## src/rtl/dmem_arbiter_pkg.sv

```systemverilog
// Shared definitions for the data-memory arbiter.
// Contents:
//   DMEM_DEPTH   - default number of 32-bit data-memory words
//   dmem_state_e - arbiter FSM state encoding (IDLE=0, ISSUE=1, RESP=2)
package dmem_arbiter_pkg;

    localparam int unsigned DMEM_DEPTH = 256;

    typedef enum logic [1:0] {
        StIdle  = 2'd0,
        StIssue = 2'd1,
        StResp  = 2'd2
    } dmem_state_e;

endpackage

```

## src/rtl/dmem_rr_pick.sv

```systemverilog
// Two-way round-robin selector (purely combinational).
// Ports:
//   req0, req1   - requests from port 0 / port 1
//   last_served  - port that received the most recent grant
//   grant_valid  - at least one request is present
//   grant_id     - winning port (0 or 1); only meaningful with grant_valid
module dmem_rr_pick (
    input  logic req0,
    input  logic req1,
    input  logic last_served,
    output logic grant_valid,
    output logic grant_id
);

    always_comb begin
        grant_valid = req0 | req1;
        grant_id    = 1'b0;
        if (req0 && req1) begin
            // Contention: the port that was not served last goes next.
            grant_id = ~last_served;
        end else if (req1) begin
            grant_id = 1'b1;
        end
    end

endmodule

```

## src/rtl/dmem_arbiter.sv

```systemverilog
// Two-port arbiter in front of a single-port 32-bit data memory.
// Each granted access takes three cycles: IDLE (grant) -> ISSUE (memory
// access) -> RESP (one-cycle ack to the owner).
// Ports:
//   clk, rst_n              - clock, asynchronous active-low reset
//   req0/we0/addr0/wdata0   - requester 0 (core load/store), held until ack0
//   req1/we1/addr1/wdata1   - requester 1 (debug/loader), held until ack1
//   ack0/ack1               - one-cycle completion pulses
//   rdata0/rdata1           - last read data per port, updated on read acks
//   err0/err1               - address out of range, valid with ack
//   mem_we/mem_re           - data memory write / read enables
//   mem_addr/mem_wdata      - data memory address / write data
//   mem_rdata               - data memory read data
module dmem_arbiter
    import dmem_arbiter_pkg::*;
#(
    parameter int unsigned DEPTH = DMEM_DEPTH,
    parameter int unsigned AW    = 32
) (
    input  logic          clk,
    input  logic          rst_n,
    input  logic          req0,
    input  logic          we0,
    input  logic [AW-1:0] addr0,
    input  logic [31:0]   wdata0,
    input  logic          req1,
    input  logic          we1,
    input  logic [AW-1:0] addr1,
    input  logic [31:0]   wdata1,
    output logic          ack0,
    output logic [31:0]   rdata0,
    output logic          err0,
    output logic          ack1,
    output logic [31:0]   rdata1,
    output logic          err1,
    output logic          mem_we,
    output logic          mem_re,
    output logic [AW-1:0] mem_addr,
    output logic [31:0]   mem_wdata,
    input  logic [31:0]   mem_rdata
);

    // Widened compare so that DEPTH == 2**AW does not wrap to zero.
    localparam logic [63:0] Depth64 = 64'(DEPTH);

    dmem_state_e   state_q, state_d;
    logic          owner_q;
    logic          we_q;
    logic [AW-1:0] addr_q;
    logic [31:0]   wdata_q;
    logic          last_q;
    logic [31:0]   rdata0_q, rdata1_q;

    logic grant_valid;
    logic grant_id;
    logic grant;
    logic in_range;

    dmem_rr_pick u_rr_pick (
        .req0        (req0),
        .req1        (req1),
        .last_served (last_q),
        .grant_valid (grant_valid),
        .grant_id    (grant_id)
    );

    assign in_range = (64'(addr_q) < Depth64);

    // Next-state logic.
    always_comb begin
        state_d = state_q;
        grant   = 1'b0;
        unique case (state_q)
            StIdle: begin
                if (grant_valid) begin
                    grant   = 1'b1;
                    state_d = StIssue;
                end
            end
            StIssue: state_d = StResp;
            StResp:  state_d = StIdle;
            default: state_d = StIdle;
        endcase
    end

    // Outputs; all derived from reset registers so they clear asynchronously.
    always_comb begin
        mem_addr  = addr_q;
        mem_wdata = wdata_q;
        mem_we    = (state_q == StIssue) && we_q && in_range;
        mem_re    = (state_q == StIssue) && !we_q && in_range;
        ack0      = (state_q == StResp) && !owner_q;
        ack1      = (state_q == StResp) && owner_q;
        err0      = ack0 && !in_range;
        err1      = ack1 && !in_range;
        rdata0    = rdata0_q;
        rdata1    = rdata1_q;
    end

    always_ff @(posedge clk or negedge rst_n) begin
        if (!rst_n) begin
            state_q <= StIdle;
            owner_q <= 1'b0;
            we_q    <= 1'b0;
            addr_q  <= '0;
            wdata_q <= '0;
            last_q  <= 1'b1;   // port 0 wins the first contention
        end else begin
            state_q <= state_d;
            if (grant) begin
                owner_q <= grant_id;
                last_q  <= grant_id;
                we_q    <= grant_id ? we1    : we0;
                addr_q  <= grant_id ? addr1  : addr0;
                wdata_q <= grant_id ? wdata1 : wdata0;
            end
        end
    end

    // Read data is captured at the edge ending ISSUE so it is visible with ack.
    always_ff @(posedge clk or negedge rst_n) begin
        if (!rst_n) begin
            rdata0_q <= '0;
            rdata1_q <= '0;
        end else if (state_q == StIssue && !we_q) begin
            if (!owner_q) begin
                rdata0_q <= in_range ? mem_rdata : '0;
            end else begin
                rdata1_q <= in_range ? mem_rdata : '0;
            end
        end
    end

endmodule

```

## config.mk

```make
export PLATFORM = ihp-sg13g2
export DESIGN_NAME = dmem_arbiter
export DESIGN_NICKNAME = d
export VERILOG_FILES = /design/src/rtl/dmem_arbiter_pkg.sv /design/src/rtl/dmem_rr_pick.sv /design/src/rtl/dmem_arbiter.sv
export SDC_FILE = /design/constraint.sdc
export NUM_CORES = 1
export LEC_CHECK = 0
export BUFFER_PORTS_ARGS = -buffer_cell sg13g2_buf_2
export CORE_ASPECT_RATIO = 0.7
export CORE_UTILIZATION = 45
export DETAILED_ROUTE_END_ITERATION = 6
export PLACE_DENSITY = 0.83
export SLEW_MARGIN = 20
export SYNTH_ARGS = -nofsm -noshare
export SYNTH_HDL_FRONTEND = slang
export SYNTH_SLANG_ARGS = --single-unit
```

## constraint.sdc

```tcl
create_clock -name clk -period 1.6 [get_ports clk]
set_input_delay 0.32 -clock clk [delete_from_list [all_inputs] [get_ports clk]]
set_output_delay 0.32 -clock clk [all_outputs]
set_load 0.02 [all_outputs]
```

## ihp-sg13g2_excerpts/config.mk

```make
# Excerpt of ihp-sg13g2/config.mk
# The design's config.mk overrides what is set with ?=.
export DONT_USE_CELLS += \
sg13g2_lgcp_1 \
sg13g2_sighold \
sg13g2_slgcp_1 \
sg13g2_dfrbp_2
export CORE_MARGIN ?= 17.5
export PLACE_DENSITY ?= 0.65
export MIN_ROUTING_LAYER    ?= Metal2
export MAX_ROUTING_LAYER    ?= Metal5
```

## ihp-sg13g2_excerpts/tech.lef

```lef
# Excerpt of ihp-sg13g2/lef/sg13g2_tech.lef
LAYER Metal2
  TYPE ROUTING ;
  DIRECTION VERTICAL ;
  PITCH 0.48 ;
  WIDTH 0.20 ;
END Metal2
LAYER Metal3
  TYPE ROUTING ;
  DIRECTION HORIZONTAL ;
  PITCH 0.42 ;
  WIDTH 0.20 ;
END Metal3
LAYER Metal4
  TYPE ROUTING ;
  DIRECTION VERTICAL ;
  PITCH 0.48 ;
  WIDTH 0.20 ;
END Metal4
LAYER Metal5
  TYPE ROUTING ;
  DIRECTION HORIZONTAL ;
  PITCH 0.42 ;
  WIDTH 0.20 ;
END Metal5
# Excerpt of ihp-sg13g2/lef/sg13g2_stdcell.lef
SITE CoreSite
  CLASS CORE ;
  SIZE 0.48 BY 3.78 ;
END CoreSite
```

## ihp-sg13g2_excerpts/setRC.tcl

```tcl
# Excerpt of ihp-sg13g2/setRC.tcl
# Resistance in kohm and capacitance in pF, per um of wire. Final timing uses extracted values instead.
set_layer_rc -layer Metal2 -resistance 2.53519E-03 -capacitance 1.69121E-04
set_layer_rc -layer Metal3 -resistance 1.54329E-03 -capacitance 1.82832E-04
set_layer_rc -layer Metal4 -resistance 6.31424E-04 -capacitance 1.66454E-04
set_layer_rc -layer Metal5 -resistance 6.84051E-04 -capacitance 8.57431E-05
set_wire_rc -signal -resistance 2.07259E-03 -capacitance 1.73072E-04
set_wire_rc -clock -resistance 2.48603E-03 -capacitance 1.44812E-04
```

## ihp-sg13g2_excerpts/cells.lib

```liberty
/* Excerpt of the cell library that the flow read, with its values unchanged. It holds, for a
   selection of cell families, the type with the most instances after synthesis of the first run. It
   also covers part of the worst setup path after synthesis of the first run. Delay tables are given
   for some arcs of that path. Other cells, attributes and tables are omitted. */
/* ihp-sg13g2/lib/sg13g2_stdcell_typ_1p20V_25C.lib */
library (sg13g2_stdcell_typ_1p20V_25C) {
  delay_model : table_lookup;
  capacitive_load_unit (1,pf);
  leakage_power_unit : "1pW";
  time_unit : "1ns";
  voltage_unit : "1V";
  nom_temperature : 25;
  nom_voltage : 1.2;
  operating_conditions (sg13g2_stdcell_typ_1p20V_25C) {
    process : 1;
    temperature : 25;
    voltage : 1.2;
  }
  lu_table_template (TIMING_DELAY_7x7ds1) {
    variable_1 : input_net_transition;
    variable_2 : total_output_net_capacitance;
  }
  cell (sg13g2_a22oi_1) {
    area : 10.8486;
    cell_leakage_power : 138.865;
    pin (Y) {
      direction : "output";
      function : "!((A1*A2)+(B1*B2))";
    }
    pin (A1) {
      direction : "input";
      capacitance : 0.00310361;
    }
    pin (A2) {
      direction : "input";
      capacitance : 0.00309569;
    }
    pin (B1) {
      direction : "input";
      capacitance : 0.00303787;
    }
    pin (B2) {
      direction : "input";
      capacitance : 0.00301539;
    }
  }
  cell (sg13g2_and4_1) {
    area : 14.5152;
    pin (X) {
      direction : "output";
      function : "(A*B*C*D)";
      timing () {
        related_pin : "D";
        timing_sense : positive_unate;
        timing_type : combinational;
        cell_rise (TIMING_DELAY_7x7ds1) {
          index_1 ("0.0186, 0.0966, 0.174, 0.3294, 0.6408, 1.263, 2.5074");
          index_2 ("0.001, 0.0234, 0.039, 0.0648, 0.108, 0.18, 0.3");
          values ( \
            "0.139669, 0.222515, 0.268042, 0.340424, 0.460277, 0.659686, 0.992166", \
            "0.167619, 0.250848, 0.296248, 0.368772, 0.488779, 0.688332, 1.02136", \
            "0.188147, 0.272422, 0.317811, 0.390374, 0.51056, 0.710065, 1.04319", \
            "0.219707, 0.306693, 0.352879, 0.425586, 0.545731, 0.74549, 1.07782", \
            "0.266848, 0.358678, 0.406037, 0.478739, 0.599117, 0.799065, 1.13135", \
            "0.328531, 0.433812, 0.482444, 0.556144, 0.67682, 0.876498, 1.209", \
            "0.406744, 0.535035, 0.590055, 0.667628, 0.790693, 0.991839, 1.32368" \
          );
        }
      }
    }
    pin (A) {
      direction : "input";
      capacitance : 0.00236977;
    }
    pin (B) {
      direction : "input";
      capacitance : 0.00249579;
    }
    pin (C) {
      direction : "input";
      capacitance : 0.00249119;
    }
    pin (D) {
      direction : "input";
      capacitance : 0.00249915;
    }
  }
  cell (sg13g2_dfrbpq_1) {
    area : 48.9888;
    cell_leakage_power : 510.516;
    pin (Q) {
      direction : "output";
      function : "IQ";
    }
    pin (CLK) {
      direction : "input";
      capacitance : 0.00276968;
    }
    pin (D) {
      direction : "input";
      capacitance : 0.00141962;
    }
    pin (RESET_B) {
      direction : "input";
      capacitance : 0.00508666;
    }
    ff (IQ,IQN) {
      clear : "RESET_B'";
      clocked_on : "CLK";
      next_state : "D";
    }
  }
  cell (sg13g2_inv_1) {
    area : 5.4432;
    cell_leakage_power : 63.0032;
    pin (Y) {
      direction : "output";
      function : "!(A)";
    }
    pin (A) {
      direction : "input";
      capacitance : 0.00286745;
    }
  }
  cell (sg13g2_nor4_2) {
    area : 21.7728;
    pin (Y) {
      direction : "output";
      function : "!(A+B+C+D)";
      timing () {
        related_pin : "A";
        timing_sense : negative_unate;
        timing_type : combinational;
        cell_rise (TIMING_DELAY_7x7ds1) {
          index_1 ("0.0186, 0.0966, 0.174, 0.3294, 0.6408, 1.263, 2.5074");
          index_2 ("0.001, 0.0468, 0.078, 0.1296, 0.216, 0.36, 0.6");
          values ( \
            "0.111204, 0.386114, 0.570494, 0.875226, 1.38517, 2.23498, 3.65122", \
            "0.13666, 0.41212, 0.597162, 0.9026, 1.41326, 2.26325, 3.67965", \
            "0.153314, 0.431654, 0.616906, 0.92241, 1.43355, 2.28362, 3.69974", \
            "0.175937, 0.465974, 0.651832, 0.95763, 1.47227, 2.31937, 3.73643", \
            "0.202236, 0.523651, 0.715443, 1.02435, 1.53574, 2.3867, 3.80406", \
            "0.226634, 0.61119, 0.819002, 1.14323, 1.66535, 2.51877, 3.93516", \
            "0.251214, 0.738489, 0.981652, 1.3404, 1.89618, 2.77534, 4.20275" \
          );
        }
      }
    }
    pin (A) {
      direction : "input";
      capacitance : 0.00575888;
    }
    pin (B) {
      direction : "input";
      capacitance : 0.00571716;
    }
    pin (C) {
      direction : "input";
      capacitance : 0.00567206;
    }
    pin (D) {
      direction : "input";
      capacitance : 0.00553397;
    }
  }
  cell (sg13g2_o21ai_1) {
    area : 9.072;
    cell_leakage_power : 126.64;
    pin (Y) {
      direction : "output";
      function : "!((A1+A2)*B1)";
    }
    pin (A1) {
      direction : "input";
      capacitance : 0.00337155;
    }
    pin (A2) {
      direction : "input";
      capacitance : 0.0033406;
    }
    pin (B1) {
      direction : "input";
      capacitance : 0.00320963;
    }
  }
}
```

The excerpt's cells in the synthesized netlist of the first run
- instances and area (cell ; count ; total area (µm²)):
    dfrbpq_1 ; 133 ; 6515.5
    o21ai_1 ; 130 ; 1179.4
    inv_1 ; 70 ; 381.0
    a22oi_1 ; 65 ; 705.2
    nor4_2 ; 4 ; 87.1
    and4_1 ; 1 ; 14.5
    other types (17) ; 163 ; 1662.0
    total ; 566 ; 10544.7

Cell delays on the worst setup path before layout of the first run
Ideal clock, no wire load.
- path kind: register -> output
- launch clock arrival: 0.0000 ns
- arcs (cell ; pins ; edge in and out ; input slew (ns) ; load (pF) ; arc delay (ns)):
    dfrbpq_1 ; CLK->Q ; rise->fall ; 0.0000 ; 0.0290 ; 0.2124
    nor4_2 ; A->Y ; fall->rise ; 0.0952 ; 0.0026 ; 0.1455
    and4_1 ; D->X ; rise->rise ; 0.0917 ; 0.0087 ; 0.1945
    buf_8 ; A->X ; rise->rise ; 0.0611 ; 0.0613 ; 0.1003
    nand2_1 ; B->Y ; rise->fall ; 0.0451 ; 0.0110 ; 0.0870
    nor3_1 ; B->Y ; fall->rise ; 0.0780 ; 0.0200 ; 0.2614
- data arrival time: 1.0012 ns
- data required time: 1.2800 ns
- slack: 0.2788 ns

==> flow_summary.toml, run 1 <==
[timing]
hold_violations = 0
setup_slack_ns = -0.0637
period_share_pct = 104
worstMarginPinSlew_ns = 0.237
finalCriticalPeriod_ns = 1.66
hold_slack_ns = 0.133
clock_skew_ns = 0.00649
fanout_violations = 1
fmax_ghz = 0.601
rsz0062_at_grt = "true"
relSlewSlack_pct = 90.5
slew_violations = 0
final-setup-viol-count = 4

[global_routing]
grt_most_used_layer = "Metal2"
grtUsagemetal3_pct = 17.0
antenna_found_initial = 0
grt_max_degree = 17
grt_pass1_vias = 6005
grt_usage_pct = 10.7
grt_overflow_total = 0
use_metal2_pct = 26.7
grt_pass1_wl_um = 43400
gr-usage-metal4_pct = 0.0510

[yosys]
synthesis.area_um2 = 10500
synth-compound-area-share_pct = 18.1
synth_top_area_share_pct = 61.8
synthFlopType = "dfrbpq_1"
ys_seq_area_share_pct = 61.8
synth-simple-area-share_pct = 9.84
ys_seq_elements = 133
postSynthCellCount = 566
synth-xor-area-share_pct = 0
yosysTopAreaCell = "dfrbpq_1"
synth_comb_area_leader = "compound AO/OA/AOI/OAI gates"
yosysWarnings = 1
synth_cell_type_count = 23
netlist_top_cells_area = "dfrbpq_1, o21ai_1, a22oi_1, nand2_1, inv_1"
synth_nets = 732
synth_mux_area_share_pct = 0
avgSynthCellArea_um2 = 18.6

[worst_setup_path]
path_class = "flop to primary output"
reg2reg_from = "mem_addr[18]"
timing.rr.end = "rdata1[10]"
reg2reg_depth = 8
start_kind = "flop"
end_kind = "primary output"
ff2ff_setup_slack_ns = 0.08
arrival_ns = 1.34
critPathMaxFanout = 4
required_ns = 1.28

[route]
firstDrtPassIters = 4
drtIter0Drc = 311
drt_wl_total_um = 29300
antenna_left = 0
drc_errors = 0
viasPerCell = 5.79
via_count = 5656
routedWlPerCell_um = 30.0

[finish]
most-common-layout-cells = "buf_2, o21ai_1, dfrbpq_1"
final_cells = 977
fin_area_um2 = 14900
diodes = 0
layout_commonest_cell = "buf_2"
syn_to_final_growth_pct = 41.7
nNetsFinal = 1140
fillers = 1109
final_core_util_pct = 65.7
drive_above_1_share_pct = 38.9

[clock_network]
tritoncts = "built"
cts_made_buffers = 49
htreeDepth = 5
clock-root-buffer = "buf_8"
clockBufferDepth = 3
cts.sinks = 133
cts.clk_slew.worst_paths_ns = 0.02
hold_buffers = 0
clock_latency_ns = 0.36

[worst_hold_path]
holdPathStages = 3
min_path_type = "primary input to flop"
holdPathEnd = "mem_addr[3]"
hp-start = "addr0[3]"

[floorplanning]
num_tap_cells = 0
num_io_pins = 300
rows = 33
core_area_um2 = 22800
start_util_pct = 46.4
die_x_um = 218
floorplan.die.height_um = 163
dieArea_um2 = 35600

[placement]
place_congestion = 0.593
dpl_cell_area_um2 = 13400
io_buffers = 299
place_inst = 921
hpwlAfterDp_um = 23500

[run_status]
violations = "fanout limit, setup timing"
outcome = "finished with violations"

[power]
powerDensity_nw_per_um2 = 993
p_leak_nw = 612
ir_drop_uv = 13800

[job]
maxCapViolations = 0
report_power, final:
part	total, W	internal, W	switching [W]
Combinational	0.00379	0.00144	0.00235
Sequential	0.00687	0.00634	0.000531
Clock	0.00417	0.00297	0.00120
Total	0.0148	0.0108	0.00408
worst max-delay path by stage:
stage	from	end	slack, ns	cells after the start
after floorplan	mem_addr[8]	mem_re	0.28	5
after global placement	mem_addr[30]	rdata1[28]	0.18	7
after detailed placement	mem_addr[27]	rdata1[25]	0.14	7
after CTS	mem_addr[28]	mem_re	-0.02	5
after global routing	mem_addr[18]	mem_we	-0.13	5
final	mem_addr[18]	mem_we	-0.06	5
registers in the layout, summed over array words and instances (netlist names):
register   flops
rdata0        32
mem_addr      32
last_q         1
owner_q        1
state_q        2
rdata1        32
we_q           1
mem_wdata     32
layout make-up:
cell class / count / area, µm² / area share, %
clock inverters: 5 / 27.2 / 0.182
repair buffers: 403 / 3540 / 23.7
flip-flops and latches: 133 / 6520 / 43.7
clock buffers: 49 / 1500 / 10.1
multi-input cells: 317 / 2970 / 19.9
inverters: 70 / 381 / 2.55
cells by family after synthesis:
logic type / after synthesis
flip-flops: 133
buffers and inverters: 116
AO/OA/AOI/OAI: 197
AND/OR/NAND/NOR: 120
synthesized netlist by cell type, types with 2 or more instances:
cell type and number:
nor4_2 4, and2_1 3, buf_2 17, nand2_1 65, buf_16 3, inv_1 70, nor4_1 2, nand2b_1 4
nor3_1 2, a21o_1 2, dfrbpq_1 133, buf_4 8, nor2_1 3, a22oi_1 65, buf_1 8, o21ai_1 130
nand3_1 32, buf_8 10
worst max-delay path: stages (launching register included):
cell and delay, ns:
dfrbpq_2 0.20, nor4_2 0.19, and4_2 0.25, nand2_2 0.12, nor3_2 0.11, buf_2 0.12
layer usage:
layer	vias to the layer above	wire [µm]
Metal1	2876	-
Metal2	2630	15300
Metal3	150	13200
Metal4	0	878
Metal5	-	0
through the flow:
stage / total power, W / setup TNS, ns / setup WS, ns
finish: 0.0148 / -0.179 / -0.0637
global route: 0.0154 / -0.497 / -0.131
CTS: 0.0148 / -0.0375 / -0.0189
detailed placement: 0.0106 / 0 / 0.138
global placement: 0.0105 / 0 / 0.175
floorplan: 0.00893 / 0 / 0.279
repair_timing:
| action | in CTS | in global routing |
|---|---|---|
| resized for setup | 3 | 8 |
| pin swaps | 2 | 9 |
| setup endpoints to repair | 4 | 26 |
| setup buffers | 1 | 1 |
| gates cloned | 0 | 0 |
Power figures use the tool's default switching activity.
==> inputs of run 2 (changes only) <==
--- a/config.mk
+++ b/config.mk
@@ -6,10 +6,12 @@
 export NUM_CORES = 1
 export LEC_CHECK = 0
 export BUFFER_PORTS_ARGS = -buffer_cell sg13g2_buf_2
+export CELL_PAD_IN_SITES_DETAIL_PLACEMENT = 0
+export CELL_PAD_IN_SITES_GLOBAL_PLACEMENT = 1
 export CORE_ASPECT_RATIO = 0.7
-export CORE_UTILIZATION = 45
+export CORE_UTILIZATION = 40
 export DETAILED_ROUTE_END_ITERATION = 6
-export PLACE_DENSITY = 0.83
+export PLACE_DENSITY = 0.93
 export SLEW_MARGIN = 20
 export SYNTH_ARGS = -nofsm -noshare
 export SYNTH_HDL_FRONTEND = slang
==> run 2 against run 1 <==
Register-to-register slack gained 0.09 ns. Hold slack worse by 0.0013 ns. Fmax rose by 0.98%. First-iteration DRC count shrank 26%. The run still ends with fanout limit, setup timing unresolved.
==> flow_summary.toml, run 2 (synthesis results as in run 1) <==
[worst_hold_path]
min_path_type = "primary input to flop"

[route]
viasPerCell = 5.68
routedWlPerCell_um = 29.8
drc_errors = 0
via_count = 5596
antenna_left = 0
drtIter0Drc = 231
drt_wl_total_um = 29400
firstDrtPassIters = 4

[global_routing]
gr-usage-metal4_pct = 0.0565
antenna_found_initial = 0
grtUsagemetal3_pct = 17.4
grt_max_degree = 17
grt_pass1_wl_um = 43500
grt_most_used_layer = "Metal2"
use_metal2_pct = 22.1
grt_usage_pct = 9.77
grt_overflow_total = 0
grt_pass1_vias = 6121

[finish]
layout_commonest_cell = "buf_2"
drive_above_1_share_pct = 39.2
syn_to_final_growth_pct = 42.6
most-common-layout-cells = "buf_2, o21ai_1, dfrbpq_1"
final_core_util_pct = 58.8
nNetsFinal = 1148
diodes = 0

[timing]
period_share_pct = 103
rsz0062_at_grt = "true"
finalCriticalPeriod_ns = 1.65
setup_tns_ns = -0.105
hold_violations = 0
worstMarginPinSlew_ns = 0.275
final-setup-viol-count = 4
clock_skew_ns = 0.00488
setup_slack_ns = -0.0476
relSlewSlack_pct = 89.0
fmax_ghz = 0.607
fanout_violations = 1
slew_violations = 0

[clock_network]
clock-root-buffer = "buf_8"
clock_latency_ns = 0.36
cts.sinks = 133
tritoncts = "built"
cts.clk_slew.worst_paths_ns = 0.02
hold_buffers = 0
htreeDepth = 5
clockBufferDepth = 3
cts_made_buffers = 49

[worst_setup_path]
arrival_ns = 1.33
end_kind = "primary output"
path_cells = "nor4_2, and4_1, nand2_2, nor3_2, buf_2"
path_class = "flop to primary output"
critPathBufInv = 1
required_ns = 1.28
start_kind = "flop"
critPathMaxFanout = 4
ff2ff_setup_slack_ns = 0.17
cp_slowest_cell = "and4_1"
cp_top_family = "simple AND/OR/NAND/NOR gates"
max_stage_delay_ns = 0.23

[run_status]
outcome = "finished with violations"
violations = "fanout limit, setup timing"

[placement]
place_congestion = 0.598
io_buffers = 299
hpwlAfterDp_um = 24100

[job]
maxCapViolations = 0

[floorplanning]
dieArea_um2 = 39100
rows = 35
num_io_pins = 300
core_area_um2 = 25600
num_tap_cells = 0
start_util_pct = 41.2
die_x_um = 229
floorplan.die.height_um = 171

[power]
p_leak_nw = 778
ir_drop_uv = 15800
powerDensity_nw_per_um2 = 991
[run 2: layout make-up]
class | count | area, µm²
flip-flops and latches | 133 | 6530
multi-input cells | 317 | 2970
fillers | 1371 | 10600
clock buffers | 49 | 1500
clock inverters | 5 | 27.2
repair buffers | 411 | 3630
inverters | 70 | 381
[run 2: layer usage]
layer   routed length [µm]  vias up
Metal5                   0        -
Metal4                 372        0
Metal3               14200       79
Metal2               14800     2616
Metal1                   -     2901
[run 2: worst min-delay path, stage by stage]
cell and delay [ns]:
buf_2 0.06, inv_1 0.03, o21ai_1 0.05
[run 2: per-stage QoR]
| stage | hold slack [ns] | setup slack, ns | cell area, µm² | total power (W) | instances |
|---|---|---|---|---|---|
| floorplan | 0.274 | 0.279 | 10500 | 0.00893 | 566 |
| global placement | 0.273 | 0.168 | 13400 | 0.0106 | 926 |
| detailed placement | 0.275 | 0.0871 | 13400 | 0.0107 | 926 |
| CTS | 0.115 | -0.0454 | 15000 | 0.0149 | 986 |
| global route | 0.106 | -0.148 | 15000 | 0.0156 | 985 |
| finish | 0.131 | -0.0476 | 15000 | 0.0149 | 985 |
[run 2: repair_timing]
action                     in CTS  in global routing
resized for setup              13                  3
pin swaps                       8                  5
setup buffers                   6                  1
setup endpoints to repair       4                 25
[run 2: path summary, 6_finish.rpt]
| kind | endpoint | cells after the start | startpoint |
|---|---|---|---|
| hold reg to reg | rdata1[16] | 2 | rdata1[16] |
| hold / removal | mem_wdata[0] | 3 | wdata0[0] |
| setup / recovery | mem_we | 5 | mem_addr[19] |
| max in group asynchronous | rdata1[17] | 3 | rst_n |
| setup reg to reg | rdata0[31] | 6 | mem_addr[31] |
| min in group asynchronous | rdata1[21] | 1 | rst_n |
[run 2: where the power goes]
| group | total (W) | switching, W | internal, W |
|---|---|---|---|
| logic | 0.00384 | 0.00235 | 0.00149 |
| clock network | 0.00416 | 0.00119 | 0.00297 |
| registers | 0.00690 | 0.000544 | 0.00635 |
| total | 0.0149 | 0.00408 | 0.0108 |
